**src/rtl/sc_car_move_controller_pkg.sv**
```systemverilog
// rtl/sc_car_move_controller_pkg.sv - shared state codes, shift codes and lane constants for the car move controller
package sc_car_move_controller_pkg;

    typedef enum logic [2:0] {
        IDLE     = 3'd0,
        LOAD     = 3'd1,
        RUN      = 3'd2,
        MOVE     = 3'd3,
        COOLDOWN = 3'd4,
        CRASHED  = 3'd5
    } car_state_t;

    localparam logic [1:0] SHIFT_HOLD  = 2'b00;
    localparam logic [1:0] SHIFT_LEFT  = 2'b01;
    localparam logic [1:0] SHIFT_RIGHT = 2'b10;

    localparam logic [7:0] LANE_LEFT_LIMIT  = 8'b01000000;
    localparam logic [7:0] LANE_RIGHT_LIMIT = 8'b00000010;
    localparam logic [7:0] LANE_CENTRE      = 8'b00010000;

endpackage

```
**src/rtl/sc_car_move_controller_if.sv**
```systemverilog
// rtl/sc_car_move_controller_if.sv - button, crash, car-register command and status bundle of the car move controller
interface sc_car_move_controller_if #(
    parameter int POS_WIDTH = 8
);
    logic                 SC_CARCTRL_start_InLow;
    logic                 SC_CARCTRL_left_InLow;
    logic                 SC_CARCTRL_right_InLow;
    logic                 SC_CARCTRL_crash_InHigh;
    logic [POS_WIDTH-1:0] SC_CARCTRL_position_InBus;
    logic                 SC_CARCTRL_clear_OutLow;
    logic                 SC_CARCTRL_load_OutLow;
    logic [1:0]           SC_CARCTRL_shift_OutBus;
    logic                 SC_CARCTRL_limit_OutHigh;
    logic [2:0]           SC_CARCTRL_state_OutBus;

    // master drives buttons/crash/position; slave is the controller
    modport master (
        output SC_CARCTRL_start_InLow, SC_CARCTRL_left_InLow, SC_CARCTRL_right_InLow,
               SC_CARCTRL_crash_InHigh, SC_CARCTRL_position_InBus,
        input  SC_CARCTRL_clear_OutLow, SC_CARCTRL_load_OutLow, SC_CARCTRL_shift_OutBus,
               SC_CARCTRL_limit_OutHigh, SC_CARCTRL_state_OutBus
    );

    modport slave (
        input  SC_CARCTRL_start_InLow, SC_CARCTRL_left_InLow, SC_CARCTRL_right_InLow,
               SC_CARCTRL_crash_InHigh, SC_CARCTRL_position_InBus,
        output SC_CARCTRL_clear_OutLow, SC_CARCTRL_load_OutLow, SC_CARCTRL_shift_OutBus,
               SC_CARCTRL_limit_OutHigh, SC_CARCTRL_state_OutBus
    );

endinterface

```
**src/rtl/sc_button_sync_edge.sv**
```systemverilog
// rtl/sc_button_sync_edge.sv - two-flop synchronizer with a one-cycle strobe on the press (falling) edge
module sc_button_sync_edge (
    input  logic SC_BTNSYNC_CLOCK_50,
    input  logic SC_BTNSYNC_RESET_InLow,
    input  logic SC_BTNSYNC_button_InLow,
    output logic SC_BTNSYNC_press_OutHigh
);

    logic buttonMeta;
    logic buttonSync;
    logic buttonPrev;

    // all flops release to 1 so a button held through reset still counts as one press
    always_ff @(posedge SC_BTNSYNC_CLOCK_50 or negedge SC_BTNSYNC_RESET_InLow) begin
        if (!SC_BTNSYNC_RESET_InLow) begin
            buttonMeta <= 1'b1;
            buttonSync <= 1'b1;
            buttonPrev <= 1'b1;
        end else begin
            buttonMeta <= SC_BTNSYNC_button_InLow;
            buttonSync <= buttonMeta;
            buttonPrev <= buttonSync;
        end
    end

    assign SC_BTNSYNC_press_OutHigh = buttonPrev & ~buttonSync;

endmodule

```
**src/rtl/sc_car_move_controller.sv**
```systemverilog
// rtl/sc_car_move_controller.sv - sequences clear/load/shift commands of the one-hot car position register
module sc_car_move_controller
    import sc_car_move_controller_pkg::*;
#(
    parameter int                   MOVE_COOLDOWN   = 12500000,
    parameter int                   CNT_WIDTH       = 24,
    parameter int                   POS_WIDTH       = 8,
    parameter logic [POS_WIDTH-1:0] POS_LEFT_LIMIT  = POS_WIDTH'(LANE_LEFT_LIMIT),
    parameter logic [POS_WIDTH-1:0] POS_RIGHT_LIMIT = POS_WIDTH'(LANE_RIGHT_LIMIT)
) (
    input  logic                    SC_CARCTRL_CLOCK_50,
    input  logic                    SC_CARCTRL_RESET_InLow,
    sc_car_move_controller_if.slave carBus
);

    logic startMeta;
    logic startSync;
    logic leftPress;
    logic rightPress;

    car_state_t           state;
    logic [1:0]           moveDir;
    logic                 limitHit;
    logic [CNT_WIDTH-1:0] cooldownCnt;

    always_ff @(posedge SC_CARCTRL_CLOCK_50 or negedge SC_CARCTRL_RESET_InLow) begin
        if (!SC_CARCTRL_RESET_InLow) begin
            startMeta <= 1'b1;
            startSync <= 1'b1;
        end else begin
            startMeta <= carBus.SC_CARCTRL_start_InLow;
            startSync <= startMeta;
        end
    end

    sc_button_sync_edge leftSync (
        .SC_BTNSYNC_CLOCK_50      (SC_CARCTRL_CLOCK_50),
        .SC_BTNSYNC_RESET_InLow   (SC_CARCTRL_RESET_InLow),
        .SC_BTNSYNC_button_InLow  (carBus.SC_CARCTRL_left_InLow),
        .SC_BTNSYNC_press_OutHigh (leftPress)
    );

    sc_button_sync_edge rightSync (
        .SC_BTNSYNC_CLOCK_50      (SC_CARCTRL_CLOCK_50),
        .SC_BTNSYNC_RESET_InLow   (SC_CARCTRL_RESET_InLow),
        .SC_BTNSYNC_button_InLow  (carBus.SC_CARCTRL_right_InLow),
        .SC_BTNSYNC_press_OutHigh (rightPress)
    );

    always_ff @(posedge SC_CARCTRL_CLOCK_50 or negedge SC_CARCTRL_RESET_InLow) begin
        if (!SC_CARCTRL_RESET_InLow) begin
            state       <= IDLE;
            moveDir     <= SHIFT_HOLD;
            limitHit    <= 1'b0;
            cooldownCnt <= '0;
        end else begin
            limitHit <= 1'b0;
            case (state)
                IDLE: begin
                    if (!startSync) state <= LOAD;
                end
                LOAD: begin
                    state <= RUN;
                end
                RUN: begin
                    // simultaneous presses cancel each other; start is ignored here
                    if (carBus.SC_CARCTRL_crash_InHigh) begin
                        state <= CRASHED;
                    end else if (leftPress && !rightPress) begin
                        if (carBus.SC_CARCTRL_position_InBus == POS_LEFT_LIMIT) begin
                            limitHit <= 1'b1;
                        end else begin
                            moveDir <= SHIFT_LEFT;
                            state   <= MOVE;
                        end
                    end else if (rightPress && !leftPress) begin
                        if (carBus.SC_CARCTRL_position_InBus == POS_RIGHT_LIMIT) begin
                            limitHit <= 1'b1;
                        end else begin
                            moveDir <= SHIFT_RIGHT;
                            state   <= MOVE;
                        end
                    end
                end
                MOVE: begin
                    if (carBus.SC_CARCTRL_crash_InHigh) begin
                        state <= CRASHED;
                    end else begin
                        state       <= COOLDOWN;
                        cooldownCnt <= CNT_WIDTH'(MOVE_COOLDOWN - 1);
                    end
                end
                COOLDOWN: begin
                    if (carBus.SC_CARCTRL_crash_InHigh) begin
                        state <= CRASHED;
                    end else if (cooldownCnt == '0) begin
                        state <= RUN;
                    end else begin
                        cooldownCnt <= cooldownCnt - 1'b1;
                    end
                end
                CRASHED: begin
                    if (!startSync) state <= LOAD;
                end
                default: begin
                    state <= IDLE;
                end
            endcase
        end
    end

    assign carBus.SC_CARCTRL_clear_OutLow  = (state != IDLE);
    assign carBus.SC_CARCTRL_load_OutLow   = (state != LOAD);
    assign carBus.SC_CARCTRL_shift_OutBus  = (state == MOVE) ? moveDir : SHIFT_HOLD;
    assign carBus.SC_CARCTRL_limit_OutHigh = limitHit;
    assign carBus.SC_CARCTRL_state_OutBus  = state;

endmodule

```
**src/flat_wrapper.sv**
```systemverilog
// flat-port wrapper written by rule: the top's interface ports become plain ports
module sc_car_move_controller_flat import sc_car_move_controller_pkg::*;
#(
    parameter int                   MOVE_COOLDOWN   = 12500000,
    parameter int                   CNT_WIDTH       = 24,
    parameter int                   POS_WIDTH       = 8,
    parameter logic [POS_WIDTH-1:0] POS_LEFT_LIMIT  = POS_WIDTH'(LANE_LEFT_LIMIT),
    parameter logic [POS_WIDTH-1:0] POS_RIGHT_LIMIT = POS_WIDTH'(LANE_RIGHT_LIMIT)
)
  (SC_CARCTRL_CLOCK_50, SC_CARCTRL_RESET_InLow, carBus_SC_CARCTRL_start_InLow, carBus_SC_CARCTRL_left_InLow, carBus_SC_CARCTRL_right_InLow, carBus_SC_CARCTRL_crash_InHigh, carBus_SC_CARCTRL_position_InBus, carBus_SC_CARCTRL_clear_OutLow, carBus_SC_CARCTRL_load_OutLow, carBus_SC_CARCTRL_shift_OutBus, carBus_SC_CARCTRL_limit_OutHigh, carBus_SC_CARCTRL_state_OutBus);
  sc_car_move_controller_if #(.POS_WIDTH(POS_WIDTH)) carBus_i ();
  input  logic SC_CARCTRL_CLOCK_50;
  input  logic SC_CARCTRL_RESET_InLow;
  input wire logic [$bits(carBus_i.SC_CARCTRL_start_InLow)-1:0] carBus_SC_CARCTRL_start_InLow;
  input wire logic [$bits(carBus_i.SC_CARCTRL_left_InLow)-1:0] carBus_SC_CARCTRL_left_InLow;
  input wire logic [$bits(carBus_i.SC_CARCTRL_right_InLow)-1:0] carBus_SC_CARCTRL_right_InLow;
  input wire logic [$bits(carBus_i.SC_CARCTRL_crash_InHigh)-1:0] carBus_SC_CARCTRL_crash_InHigh;
  input wire logic [$bits(carBus_i.SC_CARCTRL_position_InBus)-1:0] carBus_SC_CARCTRL_position_InBus;
  output wire logic [$bits(carBus_i.SC_CARCTRL_clear_OutLow)-1:0] carBus_SC_CARCTRL_clear_OutLow;
  output wire logic [$bits(carBus_i.SC_CARCTRL_load_OutLow)-1:0] carBus_SC_CARCTRL_load_OutLow;
  output wire logic [$bits(carBus_i.SC_CARCTRL_shift_OutBus)-1:0] carBus_SC_CARCTRL_shift_OutBus;
  output wire logic [$bits(carBus_i.SC_CARCTRL_limit_OutHigh)-1:0] carBus_SC_CARCTRL_limit_OutHigh;
  output wire logic [$bits(carBus_i.SC_CARCTRL_state_OutBus)-1:0] carBus_SC_CARCTRL_state_OutBus;
  assign carBus_i.SC_CARCTRL_start_InLow = carBus_SC_CARCTRL_start_InLow;
  assign carBus_i.SC_CARCTRL_left_InLow = carBus_SC_CARCTRL_left_InLow;
  assign carBus_i.SC_CARCTRL_right_InLow = carBus_SC_CARCTRL_right_InLow;
  assign carBus_i.SC_CARCTRL_crash_InHigh = carBus_SC_CARCTRL_crash_InHigh;
  assign carBus_i.SC_CARCTRL_position_InBus = carBus_SC_CARCTRL_position_InBus;
  assign carBus_SC_CARCTRL_clear_OutLow = carBus_i.SC_CARCTRL_clear_OutLow;
  assign carBus_SC_CARCTRL_load_OutLow = carBus_i.SC_CARCTRL_load_OutLow;
  assign carBus_SC_CARCTRL_shift_OutBus = carBus_i.SC_CARCTRL_shift_OutBus;
  assign carBus_SC_CARCTRL_limit_OutHigh = carBus_i.SC_CARCTRL_limit_OutHigh;
  assign carBus_SC_CARCTRL_state_OutBus = carBus_i.SC_CARCTRL_state_OutBus;
  sc_car_move_controller #(.MOVE_COOLDOWN(MOVE_COOLDOWN), .CNT_WIDTH(CNT_WIDTH), .POS_WIDTH(POS_WIDTH), .POS_LEFT_LIMIT(POS_LEFT_LIMIT), .POS_RIGHT_LIMIT(POS_RIGHT_LIMIT)) u_core (.SC_CARCTRL_CLOCK_50(SC_CARCTRL_CLOCK_50), .SC_CARCTRL_RESET_InLow(SC_CARCTRL_RESET_InLow), .carBus(carBus_i));
endmodule
```
**config.mk**
```make
export PLATFORM = ihp-sg13g2
export DESIGN_NAME = sc_car_move_controller_flat
export DESIGN_NICKNAME = d
export VERILOG_FILES = /design/src/rtl/sc_car_move_controller_pkg.sv /design/src/rtl/sc_car_move_controller_if.sv /design/src/rtl/sc_button_sync_edge.sv /design/src/rtl/sc_car_move_controller.sv /design/src/flat_wrapper.sv
export SDC_FILE = /design/constraint.sdc
export NUM_CORES = 1
export LEC_CHECK = 0
export ABC_AREA = 1
export ABC_CLOCK_PERIOD_IN_PS = 2750
export BUFFER_PORTS_ARGS = -buffer_cell sg13g2_buf_1
export CAP_MARGIN = 20
export CORE_ASPECT_RATIO = 0.5
export CORE_MARGIN = 24
export CORE_UTILIZATION = 49
export CTS_CLUSTER_DIAMETER = 120
export DETAILED_ROUTE_END_ITERATION = 6
export PLACE_DENSITY = 0.78
export SETUP_SLACK_MARGIN = 0.15
export SLEW_MARGIN = 20
export SYNTH_ARGS = -nofsm -noshare
export SYNTH_HDL_FRONTEND = slang
export SYNTH_SLANG_ARGS = --single-unit
```
**constraint.sdc**
```tcl
create_clock -name SC_CARCTRL_CLOCK_50 -period 2.75 [get_ports SC_CARCTRL_CLOCK_50]
set_input_delay 0.55 -clock SC_CARCTRL_CLOCK_50 [delete_from_list [all_inputs] [get_ports SC_CARCTRL_CLOCK_50]]
set_output_delay 0.55 -clock SC_CARCTRL_CLOCK_50 [all_outputs]
set_load 0.01 [all_outputs]
```
# --- Word-level counts from Yosys, hierarchy flattened ---
# Cells that the tools add are included.
totals:
  register_bits: 38
  latch_bits: 0
  mem_bits_rw: 0
  out_inout_bits: 8
  rom_bits: 0
  n_memories: 0
op_classes:
  n_mul: 0
  n_eq_ne: 18
  n_bitwise: 5
  addsub: 1
  reduce_logical: 13
  n_lt_le_gt_ge: 0
  n_shift: 0
  n_mux: 25
  div_mod_pow: 0
op_table:
  columns: ["operator", "count"]
  rows:
  - ["$mux 24", 3]
  - ["$pmux 24 s2", 1]
  - ["$logic_not 24->1", 1]
  - ["$mux 3", 8]
  - ["$sub 24x1->24 const B", 1]
  - ["$pmux 3 s5", 1]
  - ["$mux 2", 5]
  - ["$ne 2x2->1 const B", 5]
  - ["$reduce_and 5->1", 2]
  - ["$eq 8x2->1 const B", 1]
  - ["$eq 8x7->1 const B", 1]
  - ["$mux 1", 7]
  - ["$eq 3x2->1 const B", 2]
  - ["$eq 3x3->1 const B", 2]
  - ["$ne 4x2->1 const B", 1]
  - ["$ne 4x3->1 const B", 1]
  - ["$ne 4x4->1 const B", 1]
  - ["$reduce_and 4->1", 1]
  - ["$reduce_bool 2->1", 2]
  - ["$eq 3x1->1 const B", 1]
  - ["$logic_not 3->1", 1]
  - ["$ne 3x1->1 const B", 1]
  - ["$ne 3x2->1 const B", 1]
  - ["$not 1->1", 3]
  - ["6 further kinds", 9]

# --- Longest topological paths before layout ---
logic_depth:
  ltp_word: 8
  mapped_depth: 12
  mapped_depth_nobuf: 11

# --- Cells and area by module ---
# From an unflattened synthesis, not the netlist that was laid out.
unflattened:
  cells_unflattened: 270
  area_unflattened_um2: 3770.3
by_module_without_submodules:
  columns: ["module", "seq_area_each_um2", "cells_per_inst", "instances", "area_per_inst_um2"]
  rows:
  - ["sc_car_move_controller", 1567.6, 258, 1, 3429.2]
  - ["sc_button_sync_edge", 147.0, 6, 2, 170.6]

# --- Worst setup path after synthesis ---
# Ideal clock, no wire load.
synth_path:
  kind: "register to register"
  startpoint: "register u_core.cooldownCnt[0]"
  endpoint: "register u_core.cooldownCnt[17]"
  arrival_ns: 1.210
  setup_ns: 0.119
  path_stages_with_launch: 13
  path_slack_ns: 1.421
  period_less_slack_ns: 1.329
  path_buffers: 2
  path_cell_list: "dfrbpq_1 > nor2_2 > nand3_1 > nor2_2 > nand3_1 > nor2b_2 > nand3_1 > nand2_1 > buf_8 > nand2_2 > buf_4 > nand2_1 > nand2_1"
synth_between:
  elab_chain_cells: 4
synth_rtl:
  columns: ["element", "line", "rtl"]
  rows:
  - ["from (decl)", "sc_car_move_controller.sv:24", "logic [CNT_WIDTH-1:0] cooldownCnt;"]
  - ["from (signal assigned)", "sc_car_move_controller.sv:90", "cooldownCnt <= CNT_WIDTH'(MOVE_COOLDOWN - 1);"]
  - ["from (signal assigned)", "sc_car_move_controller.sv:99", "cooldownCnt <= cooldownCnt - 1'b1;"]
  - ["$sub 24x1->24", "sc_car_move_controller.sv:99", null]
  - ["$mux 24", "sc_car_move_controller.sv:96", "end else if (cooldownCnt == '0) begin"]
  - ["$mux 24", "sc_car_move_controller.sv:94", "if (carBus.SC_CARCTRL_crash_InHigh) begin"]
  - ["$pmux 24 s2", "sc_car_move_controller.sv:58", "case (state)"]
# Several ways; a longest one is shown, not always the timed one. The select of a mux whose other input is x is not followed.
# A chain may end at the register's enable or synchronous reset.

# --- Final worst setup path ---
layout_path:
  startpoint: "register u_core.cooldownCnt[0]"
  endpoint: "register u_core.cooldownCnt[13]"
# Same word-level chain as after synthesis.

==> flow_summary.ini <==
[status]
status = finished clean

[cts]
cts_setup_buffers = 0
clockBufferDepth = 2
clock_latency_ns = 0.22
cts-root-buf = buf_4
htree_levels = 3
clkTransAtPathRegs_ns = 0.04
cts_hold_buf = 0
numCtsBuffers = 9
cts_tree = done
cts_num_sinks = 38
cts_resized = 0

[drt]
drt_first_pass_iters = 4
metal3_wirelength_mm = 3.15
drtIter0Drc = 109
drt.antenna.violating_nets = 0
wl_metal2_mm = 3.31
via_count = 1884
drt_wl_total_mm = 6.66
drc_errors = 0
metal4_length_um = 201
avgViaCountPerCell = 5.83
wire_per_inst_um = 20.6

[sta]
tightest_slew_ns = 0.275
rsz0062_at_grt = false
setup_violations = 0
slew_headroom_pct = 89.0
finalHoldViolCount = 0
holdWs_ns = 0.194
fanout_violations = 0
fin_crit_sh_pct = 65.5
final_max_slew_viol_count = 0
fmax_mhz = 555
setup_tns_ns = 0
fin_ws_ns = 0.949
fin_skew_ns = 0.00486
period_needed_ns = 1.80

[die]
core_um2 = 7050
nWellTaps = 0
pin_count = 22
initial_utilization_pct = 53.9
rows = 15
die_w_um = 173
die_y_um = 110
die-area_um2 = 19000

[global_route]
grtUsageTotal_pct = 5.06
grt_start_max_net_pins = 9
grt_pass1_vias = 1910
grt_pass1_wl_mm = 11.2
overflow = 0
antenna_found_initial = 0

[worst_setup_path]
cp-start-kind = flip-flop
crit_type = flip-flop to flip-flop
cpMostUsedCell = nand3_1
setup.worst_path.start = u_core.cooldownCnt[0]$_DFFE_PN0P_
critical_path_arrival_ns = 1.90
cpPeakStageDelay_ns = 0.21
cp-end-kind = flip-flop
crit_path_top_delay_cell = dfrbpq_1
r2r-end = u_core.cooldownCnt[13]$_DFFE_PN0P_
r2r-start = u_core.cooldownCnt[0]$_DFFE_PN0P_
crit_chain = nor2_2, nand3_1, nor2_2, nand3_1, nor2b_2, nand3_1, nand2_1, buf_1, buf_1, nand3_1, nand2_1
cp_max_fo = 8
worstPathRequired_ns = 2.85
reg2reg_depth = 11
r2r_setup_slack_ns = 0.95

[hold_path]
whs_path_depth = 0
worstHoldStart = u_core.leftSync.buttonMeta$_DFF_PN1_
min_path_type = flip-flop to flip-flop
hold-path-endpoint = u_core.leftSync.buttonSync$_DFF_PN1_

[layout]
final_layout_size_suffix_gt1_share_pct = 4.02
regMostFlops = u_core.cooldownCnt
syn_to_final_growth_pct = 8.55
multi_input_area_um2 = 1680
n_fill_cell = 387
final_net_count = 337
largest_reg_flops = 24
fin_area_um2 = 4120
fin_cells = 323
layout_common_cells = 92 x nand2_1, 45 x nand3_1, 39 x buf_1, 38 x dfrbpq_1, 31 x inv_1
fin_util_pct = 58.5
layout_commonest_cell = nand2_1
num_antenna_cells = 0
final-seq-area_um2 = 1860

[placement]
io_buffers = 21
place_ws_ns = 0.984
routabilityCongestion = 0.535
post_dp_cell_area_um2 = 3980
place_inst = 312
post-dp-hpwl_mm = 5.04

[pwr]
peakVddDrop_mv = 6.55
power_mw = 1.72
power.density_nw_per_um2 = 417
p_leak_nw = 200

[synthesis]
yosysTopAreaCellShare_pct = 49.0
synthSimpleGateAreaFrac_pct = 38.7
synth_comb_area_leader = simple AND/OR/NAND/NOR gates
synth_area_per_cell_um2 = 13.5
ys_seq_area_share_pct = 49.0
synth_xor_area_share_pct = 0.382
synth.area.mux_share_pct = 0
synth_compound_area_share_pct = 5.11
yosys.area.top_type = dfrbpq_1
synth.area.top_cells = dfrbpq_1 49%, nand2_1 18%, nand3_1 11%
syn-instance-count = 282
ys_ff_latch = 38
ys_warn_count = 1
syn_nets = 296
syn-cell-area_um2 = 3800
ys.flop_type = dfrbpq_1
yosysUniqueCellTypes = 23

[run]
drv_cap = 0
[worst max-delay path, delay by kind of cell (launching register included)]
family,cells,cell delay [ns]
buffers and inverters,2,0.37
flip-flops,1,0.21
AND/OR/NAND/NOR,9,1.11
[report_power, final]
group / total (mW) / switching (mW) / internal [mW]
Sequential: 1.03 / 0.0798 / 0.955
Combinational: 0.442 / 0.268 / 0.174
Clock: 0.245 / 0.122 / 0.122
Total: 1.72 / 0.470 / 1.25
[cell type report]
type                    count  share of cell area, %
clock buffers               9                   3.17
clock inverters             2                  0.264
inverters                  29                   3.83
multi-input cells         206                   40.7
flip-flops and latches     38                   45.2
repair buffers             39                   6.87
[cell usage after synthesis (2+ instances only)]
library cell,instances
nand2_1,92
nand3_1,45
dfrbpq_1,38
inv_1,29
nor2_1,27
a21oi_1,15
nand2b_1,5
o21ai_1,5
buf_1,4
nor3_1,3
or2_1,3
buf_2,2
buf_4,2
nor2_2,2
nor2b_1,2
[metal layers]
layer	global-route usage, %	share of wire (%)	up-vias
Metal1	-	-	1001
Metal2	11.6	50	838
Metal3	8.89	47	45
Metal4	0	3.0	0
Metal5	0	0	-
[kinds of logic after synthesis]
group | count (synthesis)
and+or+nand+nor | 184
DFF | 38
buffers and inverters | 38
AOI/OAI and AO/OA | 21
xor gates and xnor gates | 1
[worst max path at each step]
stage / endpoint / slack (ns) / cells past startpoint
after floorplan: u_core.cooldownCnt[17]$_DFFE_PN0P_ / 1.42 / 12
after global placement: u_core.cooldownCnt[4]$_DFFE_PN0P_ / 1.17 / 11
after detailed placement: u_core.cooldownCnt[6]$_DFFE_PN0P_ / 0.98 / 11
after CTS: u_core.cooldownCnt[6]$_DFFE_PN0P_ / 0.96 / 11
after global routing: u_core.cooldownCnt[5]$_DFFE_PN0P_ / 0.72 / 11
final: u_core.cooldownCnt[13]$_DFFE_PN0P_ / 0.95 / 11
No activity file was read; power rests on OpenSTA's default activity.
